$ cat src/rtl/spi_output_pkg.sv
// Shared definitions for the SPI mode-0 master transmitter and the byte receiver it drives.
package spi_output_pkg;

  localparam int SPI_BYTE_W    = 8;
  localparam int SPI_BIT_CNT_W = $clog2(SPI_BYTE_W);

  localparam logic SPI_CPOL = 1'b0;
  localparam logic SPI_CPHA = 1'b0;

  typedef enum logic [2:0] {
    ST_IDLE  = 3'd0,
    ST_SETUP = 3'd1,
    ST_XFER  = 3'd2,
    ST_HOLD  = 3'd3,
    ST_GAP   = 3'd4
  } spi_state_t;

  // True when the SCLK transition about to happen is the one on which data is sampled.
  function automatic logic is_sample_edge(input logic sclk_now);
    return (sclk_now == SPI_CPOL) ^ SPI_CPHA;
  endfunction

endpackage

$ cat src/rtl/spi_clk_div.sv
// SCLK half-period timer: one-cycle tick every CLK_DIV system clocks, restartable on frame accept.
module spi_clk_div #(
  parameter int CLK_DIV = 4
) (
  input  logic i_sys_clk,
  input  logic i_sys_rst,
  input  logic i_clr,
  output logic o_tick
);

  localparam int CW = $clog2(CLK_DIV);
  localparam logic [CW-1:0] TERM = CW'(CLK_DIV - 1);

  logic [CW-1:0] div_cnt;

  always_ff @(posedge i_sys_clk) begin
    if (i_sys_rst || i_clr) begin
      div_cnt <= '0;
    end else if (div_cnt == TERM) begin
      div_cnt <= '0;
    end else begin
      div_cnt <= div_cnt + 1'b1;
    end
  end

  assign o_tick = (div_cnt == TERM);

endmodule

$ cat src/rtl/spi_output.sv
// SPI mode-0 master: sends one MSB-first byte per SS-low frame of exactly 8 SCLK pulses
// and captures MISO into a parallel byte.
module spi_output
  import spi_output_pkg::*;
#(
  parameter int CLK_DIV = 4,
  parameter int SS_GAP  = 4
) (
  input  logic                  i_sys_clk,
  input  logic                  i_sys_rst,
  input  logic [SPI_BYTE_W-1:0] i_data,
  input  logic                  i_data_valid,
  output logic                  o_ready,
  output logic [SPI_BYTE_W-1:0] o_rx_data,
  output logic                  o_rx_valid,
  output logic                  o_spi_clk,
  output logic                  o_spi_mosi,
  output logic                  o_spi_ss,
  input  logic                  i_spi_miso
);

  localparam int GAP_W = (SS_GAP > 1) ? $clog2(SS_GAP) : 1;
  localparam logic [GAP_W-1:0] GAP_LAST = GAP_W'(SS_GAP - 1);
  localparam logic [SPI_BIT_CNT_W-1:0] BIT_LAST = SPI_BIT_CNT_W'(SPI_BYTE_W - 1);

  spi_state_t state, state_next;

  // MSB goes straight onto MOSI at accept, so only the remaining bits are kept here.
  logic [SPI_BYTE_W-2:0]    tx_shift, tx_shift_next;
  logic [SPI_BYTE_W-1:0]    rx_shift, rx_shift_next;
  logic [SPI_BIT_CNT_W-1:0] bit_cnt, bit_cnt_next;
  logic [GAP_W-1:0]         gap_cnt, gap_cnt_next;
  logic                     spi_clk_next, spi_mosi_next, spi_ss_next;
  logic                     ready_next, rx_valid_next;
  logic [SPI_BYTE_W-1:0]    rx_data_next;
  logic                     tick;
  logic                     accept;

  assign accept = i_data_valid & o_ready;

  spi_clk_div #(
    .CLK_DIV(CLK_DIV)
  ) u_clk_div (
    .i_sys_clk(i_sys_clk),
    .i_sys_rst(i_sys_rst),
    .i_clr    (accept),
    .o_tick   (tick)
  );

  always_ff @(posedge i_sys_clk) begin
    if (i_sys_rst) begin
      state      <= ST_IDLE;
      tx_shift   <= '0;
      rx_shift   <= '0;
      bit_cnt    <= '0;
      gap_cnt    <= '0;
      o_spi_clk  <= SPI_CPOL;
      o_spi_mosi <= 1'b0;
      o_spi_ss   <= 1'b1;
      o_ready    <= 1'b1;
      o_rx_valid <= 1'b0;
      o_rx_data  <= '0;
    end else begin
      state      <= state_next;
      tx_shift   <= tx_shift_next;
      rx_shift   <= rx_shift_next;
      bit_cnt    <= bit_cnt_next;
      gap_cnt    <= gap_cnt_next;
      o_spi_clk  <= spi_clk_next;
      o_spi_mosi <= spi_mosi_next;
      o_spi_ss   <= spi_ss_next;
      o_ready    <= ready_next;
      o_rx_valid <= rx_valid_next;
      o_rx_data  <= rx_data_next;
    end
  end

  always_comb begin
    state_next = state;
    case (state)
      ST_IDLE:  if (accept) state_next = ST_SETUP;
      ST_SETUP: if (tick) state_next = ST_XFER;
      ST_XFER:  if (tick && !is_sample_edge(o_spi_clk) && (bit_cnt == BIT_LAST)) state_next = ST_HOLD;
      ST_HOLD:  if (tick) state_next = ST_GAP;
      ST_GAP:   if (gap_cnt == GAP_LAST) state_next = ST_IDLE;
      default:  state_next = ST_IDLE;
    endcase
  end

  always_comb begin
    tx_shift_next = tx_shift;
    rx_shift_next = rx_shift;
    bit_cnt_next  = bit_cnt;
    gap_cnt_next  = gap_cnt;
    spi_clk_next  = o_spi_clk;
    spi_mosi_next = o_spi_mosi;
    spi_ss_next   = o_spi_ss;
    ready_next    = o_ready;
    rx_valid_next = 1'b0;
    rx_data_next  = o_rx_data;
    case (state)
      ST_IDLE: begin
        if (accept) begin
          tx_shift_next = i_data[SPI_BYTE_W-2:0];
          spi_mosi_next = i_data[SPI_BYTE_W-1];
          spi_ss_next   = 1'b0;
          ready_next    = 1'b0;
        end
      end
      ST_SETUP: begin
        if (tick) begin
          spi_clk_next  = ~SPI_CPOL;
          rx_shift_next = {rx_shift[SPI_BYTE_W-2:0], i_spi_miso};
          bit_cnt_next  = '0;
        end
      end
      ST_XFER: begin
        if (tick) begin
          spi_clk_next = ~o_spi_clk;
          if (is_sample_edge(o_spi_clk)) begin
            rx_shift_next = {rx_shift[SPI_BYTE_W-2:0], i_spi_miso};
          end else if (bit_cnt != BIT_LAST) begin
            spi_mosi_next = tx_shift[SPI_BYTE_W-2];
            tx_shift_next = {tx_shift[SPI_BYTE_W-3:0], 1'b0};
            bit_cnt_next  = bit_cnt + 1'b1;
          end
        end
      end
      ST_HOLD: begin
        if (tick) begin
          spi_ss_next   = 1'b1;
          rx_data_next  = rx_shift;
          rx_valid_next = 1'b1;
          gap_cnt_next  = '0;
        end
      end
      ST_GAP: begin
        if (gap_cnt == GAP_LAST) begin
          ready_next = 1'b1;
        end else begin
          gap_cnt_next = gap_cnt + 1'b1;
        end
      end
      default: begin
        ready_next = 1'b1;
      end
    endcase
  end

endmodule

$ cat config.mk
export PLATFORM = ihp-sg13g2
export DESIGN_NAME = spi_output
export DESIGN_NICKNAME = d
export VERILOG_FILES = /design/src/rtl/spi_output_pkg.sv /design/src/rtl/spi_clk_div.sv /design/src/rtl/spi_output.sv
export SDC_FILE = /design/constraint.sdc
export NUM_CORES = 1
export LEC_CHECK = 0
export BUFFER_PORTS_ARGS = -buffer_cell sg13g2_buf_4
export CORE_UTILIZATION = 62
export DETAILED_ROUTE_END_ITERATION = 16
export PLACE_DENSITY = 0.91
export SETUP_SLACK_MARGIN = 0.15
export SYNTH_ARGS = -nofsm -noshare
export SYNTH_HDL_FRONTEND = slang
export SYNTH_SLANG_ARGS = --single-unit
export TNS_END_PERCENT = 100
$ cat constraint.sdc
create_clock -name i_sys_clk -period 1.7 [get_ports i_sys_clk]
set_clock_uncertainty 0.05 [all_clocks]
set_input_delay 0 -clock i_sys_clk [delete_from_list [all_inputs] [get_ports i_sys_clk]]
set_output_delay 0 -clock i_sys_clk [all_outputs]
set_load 0.005 [all_outputs]
=== Word level (Yosys, flattened, before mapping) ===
Cells that the tools add are included.

* Equal/unequal tests: 18
* Add/subtract/negate cells: 3
* Bitwise logic cells: 4
* Muxes and demuxes: 36
* Reduce and logical (&&, ||, !) cells: 20

{| class="wikitable"
|+ Operators by type and width
! cell !! number
|-
| two-way mux 7 bit || 4
|-
| two-way mux 3 bit || 9
|-
| two-way mux 8 bit || 3
|-
| != test 2 bit, second input constant || 9
|-
| one-hot mux 8 bit (2 select lines) || 1
|-
| one-hot mux 3 bit (5 select lines) || 1
|-
| AND reduction 5 bit || 3
|-
| one-hot mux 7 bit (2 select lines) || 1
|-
| AND reduction 3 bit || 4
|-
| two-way mux 1 bit || 9
|-
| nonzero test 2 bit || 4
|-
| equality test 3 x 2 -> 1 bit, second input constant || 2
|-
| equality test 3 bit, second input constant || 2
|-
| one-hot mux 1 bit (2 select lines) || 3
|-
| one-hot mux 3 bit (2 select lines) || 1
|-
| adder 2 x 1 -> 2 bit, second input constant || 2
|-
| equality test 2 bit, second input constant || 2
|-
| two-way mux 2 bit || 2
|-
| one-hot mux 2 bit (2 select lines) || 1
|-
| AND reduction 4 bit || 1
|-
| OR reduction 2 bit || 2
|-
| adder 3 x 1 -> 3 bit, second input constant || 1
|-
| equality test 3 x 1 -> 1 bit, second input constant || 1
|-
| zero test 3 bit || 1
|-
| 9 further kinds || 12
|}

* Bits in registers: 38
* Output and inout bits: 13
* Input bits: 12
* Logic and storage cells: 93

=== Longest topological paths before layout ===
Gate-level depths: netlist of run 1.

* Depth after elaboration: 5
* Mapped depth: 6
* Gate-level depth less buffers: 4

=== Hierarchy ===
Synthesis of run 1 repeated with hierarchy kept, for this count alone.

* Cells, all modules: 202
* Area, all modules: 3480.0 µm²

{| class="wikitable"
|+ By module, submodules not included
! module !! area an instance (µm²) !! instances !! sequential area each (µm²) !! cells each
|-
| spi_output || 3325.8 || 1 || 1763.6 || 195
|-
| spi_clk_div || 154.2 || 1 || 98.0 || 7
|}

=== Worst setup path after synthesis of run 1 ===
Ideal clock, no wire load.

* Path type: reg2reg
* Start: register state[2]
* End: register bit_cnt[0]
* Slack: 672 ps
* Stages on the path, launching flop included: 7
* Arrival: 856 ps
* Data required time: 1528 ps
* Buffers on the path: 2
* Setup time: 122 ps
* Period minus slack after synthesis: 1028 ps
* Cell sequence: dfrbpq_1 -> nand3b_1 -> buf_2 -> or2_1 -> buf_8 -> a21oi_2 -> mux2_1

* Longest elaborated chain between the ends: 3
* Elaborated cells between the ends (all ways): 9
* Classes of those cells: eq/ne (6); mux (1); reduce/logical (2)

{| class="wikitable"
|+ RTL lines
! item !! RTL line !! source
|-
| from (decl) || spi_output.sv:26 || <nowiki>spi_state_t state, state_next;</nowiki>
|-
| from (signal assigned) || spi_output.sv:64 || <nowiki>state <= state_next;</nowiki>
|-
| equality test 3 x 2 -> 1 bit / equality test 3 x 1 -> 1 bit (equally long branches) || spi_output.sv:101 || <nowiki>case (state)</nowiki>
|-
| != test 2 bit (no line) / nonzero test 2 bit (equally long branches) || -- ||
|-
| AND reduction 5 bit (no line) || -- ||
|-
| to (signal assigned) || spi_output.sv:67 || <nowiki>bit_cnt <= bit_cnt_next;</nowiki>
|-
| to (decl) || spi_output.sv:31 || <nowiki>logic [SPI_BIT_CNT_W-1:0] bit_cnt, bit_cnt_next;</nowiki>
|}

Parallel ways exist; a longest one is shown, timed or not.
A chain may end at the register's enable or synchronous reset.

=== Worst setup path after layout of run 1 ===
* Start: register state[1]
* End: register rx_shift[6]

* Longest elaborated chain between the ends: 3
* Elaborated cells between the ends (all ways): 8
* Classes of those cells: eq/ne (5); mux (1); reduce/logical (2)

{| class="wikitable"
|+ RTL lines
! item !! RTL line !! source
|-
| equality test 3 x 1 -> 1 bit / equality test 3 x 2 -> 1 bit (equally long branches) || spi_output.sv:101 ||
|-
| != test 2 bit (no line) / nonzero test 2 bit (equally long branches) || -- ||
|-
| AND reduction 4 bit (no line) || -- ||
|-
| to (signal assigned) || spi_output.sv:66 || <nowiki>rx_shift <= rx_shift_next;</nowiki>
|-
| to (decl) || spi_output.sv:30 || <nowiki>logic [SPI_BYTE_W-1:0] rx_shift, rx_shift_next;</nowiki>
|}

Parallel ways exist; a longest one is shown, timed or not.

==> results of run 1 <==
timing repair:
action	4_1_cts	5_1_grt
resized for setup	0	0
hold endpoints to repair	5	0
hold buffers	3	0
power by group through the flow:
stage               clock (mW)  sequential (mW)  combinational, mW
floorplan                    0             1.32              0.211
global placement             0             1.33              0.265
detailed placement           0             1.33              0.270
CTS                      0.399             1.31              0.276
global route             0.439             1.32              0.307
finish                   0.386             1.31              0.281
final cells by class:
type                       instances  area, µm²
sequential                        38       1862
multi-input combinational        154       1531
fill                             214       1074
timing repair buffer              45      528.0
tie                               38      275.8
clock buffer                       9      130.6
inverter                           6      34.47
clock inverter                     2      10.89
flip-flops by register name (all words and copies together), names as in the netlist:
signal	flops
state	3
o_spi_clk	1
o_rx_valid	1
bit_cnt	3
u_clk_div.div_cnt	2
tx_shift	7
o_spi_mosi	1
o_spi_ss	1
o_ready	1
rx_shift	8
o_rx_data	8
gap_cnt	2
kinds of logic after synthesis:
group,synth area share [%]
multiplexers,5.503
XOR/XNOR,0.8004
AND/OR/NAND/NOR,22.91
flip-flops,51.33
other,0.2001
buffers and inverters,6.253
AO/OA/AOI/OAI,13.00
worst max path at each step:
stage | from | endpoint | slack, ns | depth (start not counted)
floorplan | state[2]$_SDFFE_PP0P_ | bit_cnt[0]$_SDFFE_PP0P_ | 0.67 | 6
global placement | state[1]$_SDFFE_PP0P_ | rx_shift[1]$_SDFFE_PP0P_ | 0.44 | 6
detailed placement | state[1]$_SDFFE_PP0P_ | rx_shift[6]$_SDFFE_PP0P_ | 0.44 | 6
CTS | state[1]$_SDFFE_PP0P_ | rx_shift[6]$_SDFFE_PP0P_ | 0.42 | 6
global route | state[1]$_SDFFE_PP0P_ | rx_shift[5]$_SDFFE_PP0P_ | 0.29 | 6
finish | state[1]$_SDFFE_PP0P_ | rx_shift[6]$_SDFFE_PP0P_ | 0.39 | 6
through the flow:
| step | instance area, µm² | hold WS, ns | setup slack (ns) | utilization, % | total power, mW |
|---|---|---|---|---|---|
| 2_1_floorplan | 3896 | 0.05932 | 0.6720 | - | 1.533 |
| 3_3_place_gp | 4182 | 0.1262 | 0.4421 | 76.78 | 1.593 |
| 3_5_place_dp | 4182 | 0.1301 | 0.4369 | 76.78 | 1.599 |
| 4_1_cts | 4373 | 0.02231 | 0.4221 | 80.28 | 1.990 |
| 5_1_grt | 4373 | 0.01373 | 0.2867 | 80.28 | 2.064 |
| 6_report | 4373 | 0.03118 | 0.3912 | 80.28 | 1.981 |
Yosys cell counts, drive strengths merged:
cell type  count
and3           2
a21oi         29
xnor2          2
nor2           9
nor2b          9
nand3b         3
nand2         20
nand4          1
dfrbpq        38
mux2          11
nor3          11
nand2b         2
nor4           3
a22oi          2
or2            3
or3            2
inv            6
tiehi          1
buf           17
and2           3
nand3         21
o21ai         20
and4           1
routing by layer:
layer | part of all wire [%] | wire, µm | up-vias | track usage [%]
Metal3 | 43 | 2484 | 36 | 10.97
Metal5 | 0.37 | 21 | - | 0
Metal2 | 54 | 3073 | 710 | 17.37
Metal1 | - | - | 897 | -
Metal4 | 2.3 | 133 | 2 | 0
tightest hold or removal path: cells and delay by family:
| kind | cells | cell delay (ns) |
|---|---|---|
| buffers and inverters | 1 | 0.06 |
| AND/OR/NAND/NOR | 2 | 0.20 |
==> metrics.md, run 1 <==
| Metric | Value |
|---|---|
| Status | `finished clean` |
| Antenna diodes | `0` |
| CTS max path bufs | `2` |
| Post-synthesis sequential area ratio | `between 50% and 60%` |
| Hold Startpoint | `i_data_valid` |
| Max cap viols | `0` |
| Fin. Hold Viols | `0` |
| Critical path fanouts, max | `8` |
| Worst vdd ir | `~6.2 mV` |
| Nets | `between 300 and 400` |
| Synth Register Bits | `38` |
| CORE AREA | `0.005447 mm²` |
| ANT nets after route | `0` |
| Horiz. Die Dim | `around 110 µm` |
| CP arrival | `approximately 1.4 ns` |
| Int Pwr | `1.613 mW` |
| Post-synth cell types | `32` |
| Max-fanout violation count | `0` |
| Port Buffer Count | `24` |
| Initial Utilization | `about two thirds` |
| Cells after Synth | `around 220` |
| GP Congestion | `0.4510` |
| First-pass GRT wire length | `about 9500 µm` |
| Share of layout cells above drive strength 1 | `13.70%` |
| Num CTS Buffers | `9` |
| Sink of the worst hold path | `u_clk_div.div_cnt[0]$_SDFF_PP0_` |
| Crit path top cell by count | `buf_1` |
| Latest clock arrival within the worst-skew pair | `0.22 ns` |
| Switch share | `between 10% and 20%` |
| Grt total ovfl | `0` |
| HPWL Detailed | `~4600 µm` |
| Routed WL | `5712 µm` |
| Reg2Reg Setup Slack | `0.39 ns` |
| WS Path Type | `flip-flop to flip-flop` |
| Comb pwr share | `between 10 and 15%` |
| RR Startpoint | `state[1]$_SDFFE_PP0P_` |
| Mapped Area | `between 0.003 and 0.004 mm²` |
| WHS Path Cells | `3` |
| Leak Pwr | `94.30 nW` |
| Critical-path cell list | `buf_1 > xnor2_1 > or2_1 > buf_1 > o21ai_1 > a21oi_1` |
| DR DRC count | `0` |
| Post-CTS setup buffers | `0` |
| Row count | `19` |
| Wire length per cell | `around 20 µm` |
| I/O pin count | `25` |
| Setup TNS | `0 ns` |
| Final Non-Filler Cells | `slightly below 300` |
| Fin. max-slew vios | `0` |
| TritonCTS clock tree | `done` |
| Yosys warning count | `1` |
| Crit Reg-Reg Endpoint | `rx_shift[6]$_SDFFE_PP0P_` |
| Root Driver | `buf_4` |
| N_taps | `0` |
| Vias in the first global route | `roughly 1700` |
| Crit path max-delay family | `buffers and inverters` |
| Clock sinks | `38` |
| Setup violations, final | `0` |
| Relative slew margins | `87.71%` |
| Max Fclk | `764.1 MHz` |
| Slowest library cell on the worst path | `dfrbpq_1` |
| Flop pwr share | `approximately 66%` |
| Synth Area per Inst | `around 17 µm²` |
| Htree depth | `3` |
| Type of the worst min-delay path | `input pin to flip-flop` |
| Worst path max stage delay | `~0.25 ns` |
| Worst Tran Pin Value | `0.3083 ns` |
| Chip height | `~110 µm` |
| Leading area contributor after synthesis | `dfrbpq_1` |
| 1st-iter DRT viols | `~110` |
| Routed vias | `around 1600` |
| CP Buf/Inv Count | `2` |
| Final Cycle Share | `between 70% and 80%` |
| Worst reg-to-reg path cell count | `6` |
| DRT Pass-1 Iters | `4` |
| Die Area | `approximately 0.012 mm²` |
| Global-route usage over all layers | `6.890%` |
| Vias per cell | `roughly 5.6` |
| Worst Path Required | `between 1.5 and 2 ns` |
| Synth top area share | `around half` |
| Clk pwr share | `19.5%` |
| Post-layout min period | `between 1 and 1.5 ns` |
| Startpoint class of the critical path | `flip-flop` |
| Power Density | `roughly 450 mW/mm²` |
| Placed insts | `~280` |
| Synth area leaders | `dfrbpq_1 51%, a21oi_1 7.0%, mux2_1 5.5%` |
| Layout Area Growth over Synthesis | `20.56%` |
| Commonest non-fill, non-tap cells in the layout | `38 x dfrbpq_1, 38 x tiehi, 33 x buf_4, 28 x a21oi_1, 21 x nand3_1` |
| Initial antenna violation count | `0` |
| P_sw | `367.9 µW` |
| Clock transition at path regs | `roughly 0.040 ns` |
| Pin count of the biggest net entering global routing | `9` |
| Crit. End Element | `flip-flop` |
| RSZ-0062 raised after global routing | `no` |
Power figures use the tool's default switching activity.
==> inputs of run 2 (changes only) <==
--- a/config.mk
+++ b/config.mk
@@ -6,9 +6,9 @@
 export NUM_CORES = 1
 export LEC_CHECK = 0
 export BUFFER_PORTS_ARGS = -buffer_cell sg13g2_buf_4
-export CORE_UTILIZATION = 62
+export CORE_UTILIZATION = 52
 export DETAILED_ROUTE_END_ITERATION = 16
-export PLACE_DENSITY = 0.91
+export PLACE_DENSITY = 0.82
 export SETUP_SLACK_MARGIN = 0.15
 export SYNTH_ARGS = -nofsm -noshare
 export SYNTH_HDL_FRONTEND = slang
==> constraint.sdc (replaced) <==
create_clock -name i_sys_clk -period 1.05 [get_ports i_sys_clk]
set_clock_uncertainty 0.05 [all_clocks]
set_input_delay 0 -clock i_sys_clk [delete_from_list [all_inputs] [get_ports i_sys_clk]]
set_output_delay 0 -clock i_sys_clk [all_outputs]
set_load 0.005 [all_outputs]
==> run 2 against run 1 <==
- the run now ends with negative setup slack unresolved
- routed wire length up 22%
- via count increased by 12%
- final area is 13% higher
- sequential power grew 63%
- fmax rose by 18%
- critical endpoint is now bit_cnt[0]$_SDFFE_PP0P_
- largest cell class unchanged
- largest power group unchanged
- highest routed layer is now Metal4
==> metrics.md, run 2 (synthesis results as in run 1) <==
| Metric | Value |
|---|---|
| Status | `finished, violations left (was finished clean)` |
| Failing checks | `negative setup slack` |
| Critical path fanouts, max | `6 (was 8)` |
| DRT Pass-1 Iters | `4 (unchanged)` |
| Final Cycle Share | `105.6% (was 76.99%)` |
| Relative slew margins | `91.20% (was 87.71%)` |
| Worst setup path end | `bit_cnt[0]$_SDFFE_PP0P_ (was rx_shift[6]$_SDFFE_PP0P_)` |
| Power Density | `699.7 mW/mm² (was 453.0 mW/mm²)` |
| Chip height | `118.5 µm (was 111.5 µm)` |
| Worst reg-to-reg path cell count | `6 (unchanged)` |
| Pre-CTS WS | `-0.04667 ns (was 0.4369 ns)` |
| First-pass GRT wire length | `10950 µm (was 9482 µm)` |
| Power consumption | `3.443 mW (was 1.981 mW)` |
| Die Area | `0.01405 mm² (was 0.01243 mm²)` |
| Crit. End Element | `flip-flop (unchanged)` |
| RSZ-0062 raised after global routing | `yes (was no)` |
| Commonest non-fill, non-tap cell in the layout | `buf_1` |
| Port Buffer Count | `24 (unchanged)` |
| Launch point of the worst path | `state[2]$_SDFFE_PP0P_ (was state[1]$_SDFFE_PP0P_)` |
| Clock transition at path regs | `0.05 ns (was 0.04 ns)` |
| RR Startpoint | `state[2]$_SDFFE_PP0P_ (was state[1]$_SDFFE_PP0P_)` |
| Top flop regs | `o_rx_data x8, rx_shift x8, tx_shift x7 (unchanged)` |
| Row count | `21 (was 19)` |
| Reg2Reg Setup Slack | `-0.06 ns (was 0.39 ns)` |
| Startpoint class of the critical path | `flip-flop (unchanged)` |
| Fin. Hold Viols | `0 (unchanged)` |
| TritonCTS clock tree | `done (unchanged)` |
| Horiz. Die Dim | `118.5 µm (was 111.5 µm)` |
| N_taps | `0 (unchanged)` |
| Worst Path Required | `1.11 ns (was 1.74 ns)` |
| Pin count of the biggest net entering global routing | `9 (unchanged)` |
| Fin. max-slew vios | `0 (unchanged)` |
| Wire length per cell | `20.95 µm (was 19.56 µm)` |
| Vias in the first global route | `1860 (was 1658)` |
| Routed WL | `6957 µm (was 5712 µm)` |
| Commonest non-fill, non-tap cells in the layout | `43 x buf_1, 38 x tiehi, 33 x buf_4, 30 x dfrbpq_1, 23 x a21oi_1 (was 38 x dfrbpq_1, 38 x tiehi, 33 x buf_4, 28 x a21oi_1, 21 x nand3_1)` |
| Crit Reg-Reg Endpoint | `bit_cnt[0]$_SDFFE_PP0P_ (was rx_shift[6]$_SDFFE_PP0P_)` |
| Max cap viols | `0 (unchanged)` |
| Post-layout min period | `1.109 ns (was 1.309 ns)` |
| WS Path Type | `flip-flop to flip-flop (unchanged)` |
| Worst path max stage delay | `0.20 ns (was 0.25 ns)` |
| Vias per cell | `5.563 (was 5.634)` |
| Global-route usage over all layers | `6.986% (was 6.890%)` |
| DR DRC count | `0 (unchanged)` |
| CP arrival | `1.17 ns (was 1.35 ns)` |
| CORE AREA | `0.006592 mm² (was 0.005447 mm²)` |
| Initial antenna violation count | `0 (unchanged)` |
| Layout Area Growth over Synthesis | `35.67% (was 20.56%)` |
| GP Congestion | `0.4528 (was 0.4510)` |
| Root Driver | `buf_4 (unchanged)` |
| Routed vias | `1847 (was 1645)` |
| Clock sinks | `38 (unchanged)` |
| Setup ws final | `-0.05861 ns (was 0.3912 ns)` |
| Critical-path cell list | `nand3b_1 > buf_2 > or2_1 > buf_1 > a21oi_2 > mux2_1 (was buf_1 > xnor2_1 > or2_1 > buf_1 > o21ai_1 > a21oi_1)` |
| Antenna diodes | `0 (unchanged)` |
| HPWL Detailed | `4562 µm (was 4563 µm)` |
| Worst Tran Pin Value | `0.2208 ns (was 0.3083 ns)` |
| CTS max path bufs | `2 (unchanged)` |
| Slowest library cell on the worst path | `dfrbpq_2 (was dfrbpq_1)` |
| Max-fanout violation count | `0 (unchanged)` |
| 1st-iter DRT viols | `106 (was 112)` |
| Leak Pwr | `137.8 nW (was 94.30 nW)` |
| ANT nets after route | `0 (unchanged)` |
| Latest clock arrival within the worst-skew pair | `0.23 ns (was 0.22 ns)` |
| Worst vdd ir | `6.697 mV (was 6.188 mV)` |
| Type of the worst min-delay path | `input pin to flip-flop (unchanged)` |
| Share of layout cells above drive strength 1 | `27.71% (was 13.70%)` |
| Grt total ovfl | `0 (unchanged)` |
| I/O pin count | `25 (unchanged)` |
| Setup violations, final | `20 (was 0)` |
| Num CTS Buffers | `9 (unchanged)` |
| Nets | `339 (was 304)` |
| Htree depth | `3 (unchanged)` |
| Initial Utilization | `55.02% (was 66.59%)` |
| Max Fclk | `902.0 MHz (was 764.1 MHz)` |
==> run 2: routing by layer <==
layer	wire [µm]	part of all wire, %	GRT usage [%]	vias to the layer above
Metal4	202	2.9	0.2033	0
Metal3	2765	40	10.29	49
Metal5	0	0	0	-
Metal2	3989	57	18.50	834
Metal1	-	-	-	964
==> run 2: area by class of cell <==
class	instances	area [µm²]
Multi-Input combinational cell	154	1660
Sequential cell	38	1876
Clock inverter	2	10.89
Tie cell	38	275.8
Inverter	6	34.47
Clock buffer	14	166.9
Fill cell	284	1671
Timing Repair Buffer	80	896.3
==> run 2: through the flow <==
step	cells	hold slack (ns)	setup TNS [ns]	utilization (%)	area, µm²
2_1_floorplan	253	0.06388	0	-	3988
3_5_place_dp	292	0.1541	-0.2687	66.39	4376
5_1_grt	332	0.01496	-2.146	74.65	4921
4_1_cts	326	0.008922	0	73.25	4828
3_3_place_gp	292	0.1304	-0.01850	66.39	4376
6_report	332	0.01852	-0.4217	74.65	4921
==> run 2: power by group <==
| part | switching, mW | internal, mW | total (mW) |
|---|---|---|---|
| Combinational | 0.293 | 0.293 | 0.585 |
| Clock | 0.350 | 0.373 | 0.723 |
| Sequential | 0.0471 | 2.09 | 2.13 |
==> run 2: what timing repair did <==
item | 4_1_cts | 5_1_grt
hold buffers | 3 | 0
pin swaps | 16 | 14
hold endpoints to repair | 2 | 0
setup buffers | 15 | 6
setup endpoints to repair | 36 | 36
gates resized for setup | 26 | 9
==> run 2: how the worst min path moves through the flow <==
stage | to | start | slack [ns] | depth (start not counted)
final | tx_shift[3]$_SDFFE_PP0P_ | i_data[3] | 0.02 | 4
after global routing | tx_shift[2]$_SDFFE_PP0P_ | i_data[2] | 0.01 | 4
after CTS | tx_shift[3]$_SDFFE_PP0P_ | i_data[3] | 0.009 | 4
after detailed placement | rx_shift[0]$_SDFFE_PP0P_ | i_spi_miso | 0.15 | 3
after global placement | rx_shift[0]$_SDFFE_PP0P_ | i_spi_miso | 0.13 | 3
after floorplan | rx_shift[0]$_SDFFE_PP0P_ | i_spi_miso | 0.06 | 2
==> run 2: critical path: cells and delay by family, from the launching register on <==
kind / cells / cell delay [ns]
muxes: 1 / 0.17
AOI/OAI and AO/OA: 1 / 0.06
buffers and inverters: 2 / 0.22
and+or+nand+nor: 2 / 0.29
DFF: 1 / 0.20
==> inputs of run 3 (changes only) <==
--- a/config.mk
+++ b/config.mk
@@ -6,7 +6,9 @@
 export NUM_CORES = 1
 export LEC_CHECK = 0
 export BUFFER_PORTS_ARGS = -buffer_cell sg13g2_buf_4
-export CORE_UTILIZATION = 52
+export CELL_PAD_IN_SITES_DETAIL_PLACEMENT = 2
+export CELL_PAD_IN_SITES_GLOBAL_PLACEMENT = 2
+export CORE_UTILIZATION = 35
 export DETAILED_ROUTE_END_ITERATION = 16
 export PLACE_DENSITY = 0.82
 export SETUP_SLACK_MARGIN = 0.15
==> run 3 against run 2 <==
- the flow still finishes with violations (negative setup slack)
- via count grew 6.5%
- hold slack lost 0.0084 ns
- largest power group unchanged
- die area grew 33%
- setup slack lost 0.030 ns
- final area grew 3.4%
- global-route usage grew 0.063 points
- highest routed layer unchanged
- critical path type unchanged
==> metrics.md, run 3 (synthesis results as in run 1) <==
| Metric | Value |
|---|---|
| First-pass GRT wire length | `14080 µm (was 10950 µm)` |
| Seq. cell area | `0.001876 mm² (unchanged)` |
| Nets | `343 (was 339)` |
| Placed insts | `293 (was 292)` |
| Failing checks | `negative setup slack (unchanged)` |
| CTS max path bufs | `2 (unchanged)` |
| Crit. End Element | `flip-flop (unchanged)` |
| Hold Buf Count CTS | `3 (unchanged)` |
| Startpoint class of the critical path | `flip-flop (unchanged)` |
| Commonest non-fill, non-tap cells in the layout | `39 x buf_4, 38 x tiehi, 36 x buf_1, 30 x dfrbpq_1, 21 x nand3_1 (was 43 x buf_1, 38 x tiehi, 33 x buf_4, 30 x dfrbpq_1, 23 x a21oi_1)` |
| Final Non-Filler Cells | `335 (was 332)` |
| Global-route usage over all layers | `7.049% (was 6.986%)` |
| Worst path max stage delay | `0.22 ns (was 0.20 ns)` |
| DR DRC count | `0 (unchanged)` |
| RSZ-0062 raised after global routing | `yes (unchanged)` |
| Htree depth | `3 (unchanged)` |
| Worst vdd ir | `4.899 mV (was 6.697 mV)` |
| Fin. Hold Viols | `0 (unchanged)` |
| N_taps | `0 (unchanged)` |
| Crit Reg-Reg Endpoint | `state[2]$_SDFFE_PP0P_ (was bit_cnt[0]$_SDFFE_PP0P_)` |
| Layout Area Growth over Synthesis | `40.22% (was 35.67%)` |
| Routed WL | `9834 µm (was 6957 µm)` |
| CP arrival | `1.19 ns (was 1.17 ns)` |
| WHS Path Cells | `3 (was 4)` |
| Share of layout cells above drive strength 1 | `35.22% (was 27.71%)` |
| CORE AREA | `0.009954 mm² (was 0.006592 mm²)` |
| Clock transition at path regs | `0.05 ns (about the same)` |
| Horiz. Die Dim | `136.8 µm (was 118.5 µm)` |
| ANT nets after route | `0 (unchanged)` |
| Antenna diodes | `0 (unchanged)` |
| Grt total ovfl | `0 (unchanged)` |
| Max-fanout violation count | `0 (unchanged)` |
| Initial antenna violation count | `0 (unchanged)` |
| Power Density | `716.0 mW/mm² (was 699.7 mW/mm²)` |
| Final Cycle Share | `108.4% (was 105.6%)` |
| RR Startpoint | `state[0]$_SDFFE_PP0P_ (was state[2]$_SDFFE_PP0P_)` |
| Status | `finished, violations left (unchanged)` |
| Clock sinks | `38 (unchanged)` |
| Routed vias | `1967 (was 1847)` |
| Vias in the first global route | `2011 (was 1860)` |
| Critical-path cell list | `buf_1 > buf_2 > nor2_2 > buf_1 > buf_2 > nand3_1 > buf_2 > a21oi_2 (was nand3b_1 > buf_2 > or2_1 > buf_1 > a21oi_2 > mux2_1)` |
| Critical path fanouts, max | `5 (was 6)` |
| Latest clock arrival within the worst-skew pair | `0.23 ns (about the same)` |
| Worst reg-to-reg path cell count | `8 (was 6)` |
| Multi-input logic area | `0.001736 mm² (was 0.001660 mm²)` |
| Die Area | `0.01871 mm² (was 0.01405 mm²)` |
| 1st-iter DRT viols | `156 (was 106)` |
| Num CTS Buffers | `9 (unchanged)` |
| Chip height | `136.8 µm (was 118.5 µm)` |
| Commonest non-fill, non-tap cell in the layout | `buf_4 (was buf_1)` |
| Sink of the worst hold path | `u_clk_div.div_cnt[1]$_SDFF_PP0_ (was tx_shift[3]$_SDFFE_PP0P_)` |
| Vias per cell | `5.872 (was 5.563)` |
| WS Path Type | `flip-flop to flip-flop (unchanged)` |
| Max cap viols | `0 (unchanged)` |
| Relative slew margins | `91.14% (was 91.20%)` |
| Leak Pwr | `328.8 nW (was 137.8 nW)` |
| Row count | `26 (was 21)` |
| Crit path top cell by count | `buf_2` |
| Pin count of the biggest net entering global routing | `9 (unchanged)` |
| HPWL Detailed | `5935 µm (was 4562 µm)` |
| Max Fclk | `878.2 MHz (was 902.0 MHz)` |
| Filler cell count | `635 (was 284)` |
| DRT Pass-1 Iters | `4 (unchanged)` |
| Slowest library cell on the worst path | `dfrbpq_2 (unchanged)` |
| Type of the worst min-delay path | `input pin to flip-flop (unchanged)` |
| Hold Startpoint | `i_data_valid (was i_data[3])` |
| Worst Tran Pin Value | `0.2222 ns (was 0.2208 ns)` |
| Power consumption | `3.641 mW (was 3.443 mW)` |
| Setup violations, final | `16 (was 20)` |
| Worst Path Required | `1.11 ns (about the same)` |
| I/O pin count | `25 (unchanged)` |
| Setup ws final | `-0.08869 ns (was -0.05861 ns)` |
| Initial Utilization | `36.44% (was 55.02%)` |
| GP Congestion | `0.4535 (was 0.4528)` |
| Reg2Reg Setup Slack | `-0.09 ns (was -0.06 ns)` |
| Wire length per cell | `29.36 µm (was 20.95 µm)` |
| Fin. max-slew vios | `0 (unchanged)` |
| Root Driver | `buf_4 (unchanged)` |
| TritonCTS clock tree | `done (unchanged)` |
| Top flop regs | `o_rx_data x8, rx_shift x8, tx_shift x7 (unchanged)` |
| Post-layout min period | `1.139 ns (was 1.109 ns)` |
| Port Buffer Count | `24 (unchanged)` |
run 3: cell count changes in the layout (fill, tap and decap cells not counted), moves of 2 or more:
cell	previous run	this run
nand2_1	6	4
a21oi_2	6	14
nand2_2	14	16
a21oi_1	23	15
buf_4	33	39
buf_1	43	36
buf_2	9	12
run 3: area by class of cell:
class                           instances  share of cell area, %
Multi-Input combinational cell        154                  34.14
Clock buffer                           13                  3.139
Clock inverter                          2                 0.2141
Timing Repair Buffer                   84                  19.48
Inverter                                6                 0.7135
Tie cell                               38                  5.423
Sequential cell                        38                  36.89
run 3: critical path: cells and delay by family (launching register included):
kind | cells | cell delay, ns
buffers and inverters | 5 | 0.47
DFF | 1 | 0.22
AOI/OAI and AO/OA | 1 | 0.06
and+or+nand+nor | 2 | 0.22
run 3: repair_timing:
action                                  4_1_cts  5_1_grt
endpoints found under the hold margin         6        1
setup buffers                                13       11
endpoints found under the setup margin       36       36
pin swaps                                    15       28
gates cloned                                  0        0
resized for setup                            26       34
run 3: where the power goes:
group	switching, mW	internal [mW]
combinational	0.385	0.370
sequential	0.0489	2.09
clock	0.388	0.363
total	0.822	2.82
run 3: worst max-delay path by stage:
stage                           from                       end
3_3_place_gp   state[1]$_SDFFE_PP0P_  rx_shift[4]$_SDFFE_PP0P_
2_1_floorplan  state[2]$_SDFFE_PP0P_   bit_cnt[0]$_SDFFE_PP0P_
4_1_cts        state[2]$_SDFFE_PP0P_  tx_shift[5]$_SDFFE_PP0P_
6_report       state[0]$_SDFFE_PP0P_     state[2]$_SDFFE_PP0P_
5_1_grt        state[0]$_SDFFE_PP0P_     state[2]$_SDFFE_PP0P_
3_5_place_dp   state[1]$_SDFFE_PP0P_  tx_shift[1]$_SDFFE_PP0P_
run 3: metrics by stage:
step	setup TNS (ns)	hold WS, ns	worst slack, ns	area [µm²]	util (%)
final	-0.7988	0.01007	-0.08869	5086	51.09
after global routing	-2.125	0.002712	-0.1429	5086	51.09
after CTS	0	-0.01271	0.004460	4844	48.67
after detailed placement	-0.3102	0.1474	-0.04451	4431	44.51
after global placement	-0.002893	0.1330	-0.002893	4431	44.51
after floorplan	0	0.06388	0.05835	3988	-
run 3: metal layers:
metal	up-vias	routed length [µm]	global-route usage, %	part of all wire [%]
Metal5	-	0	0	0
Metal4	0	356	0.3802	3.6
Metal3	45	3558	9.116	36
Metal2	947	5920	20.08	60
Metal1	975	-	-	-
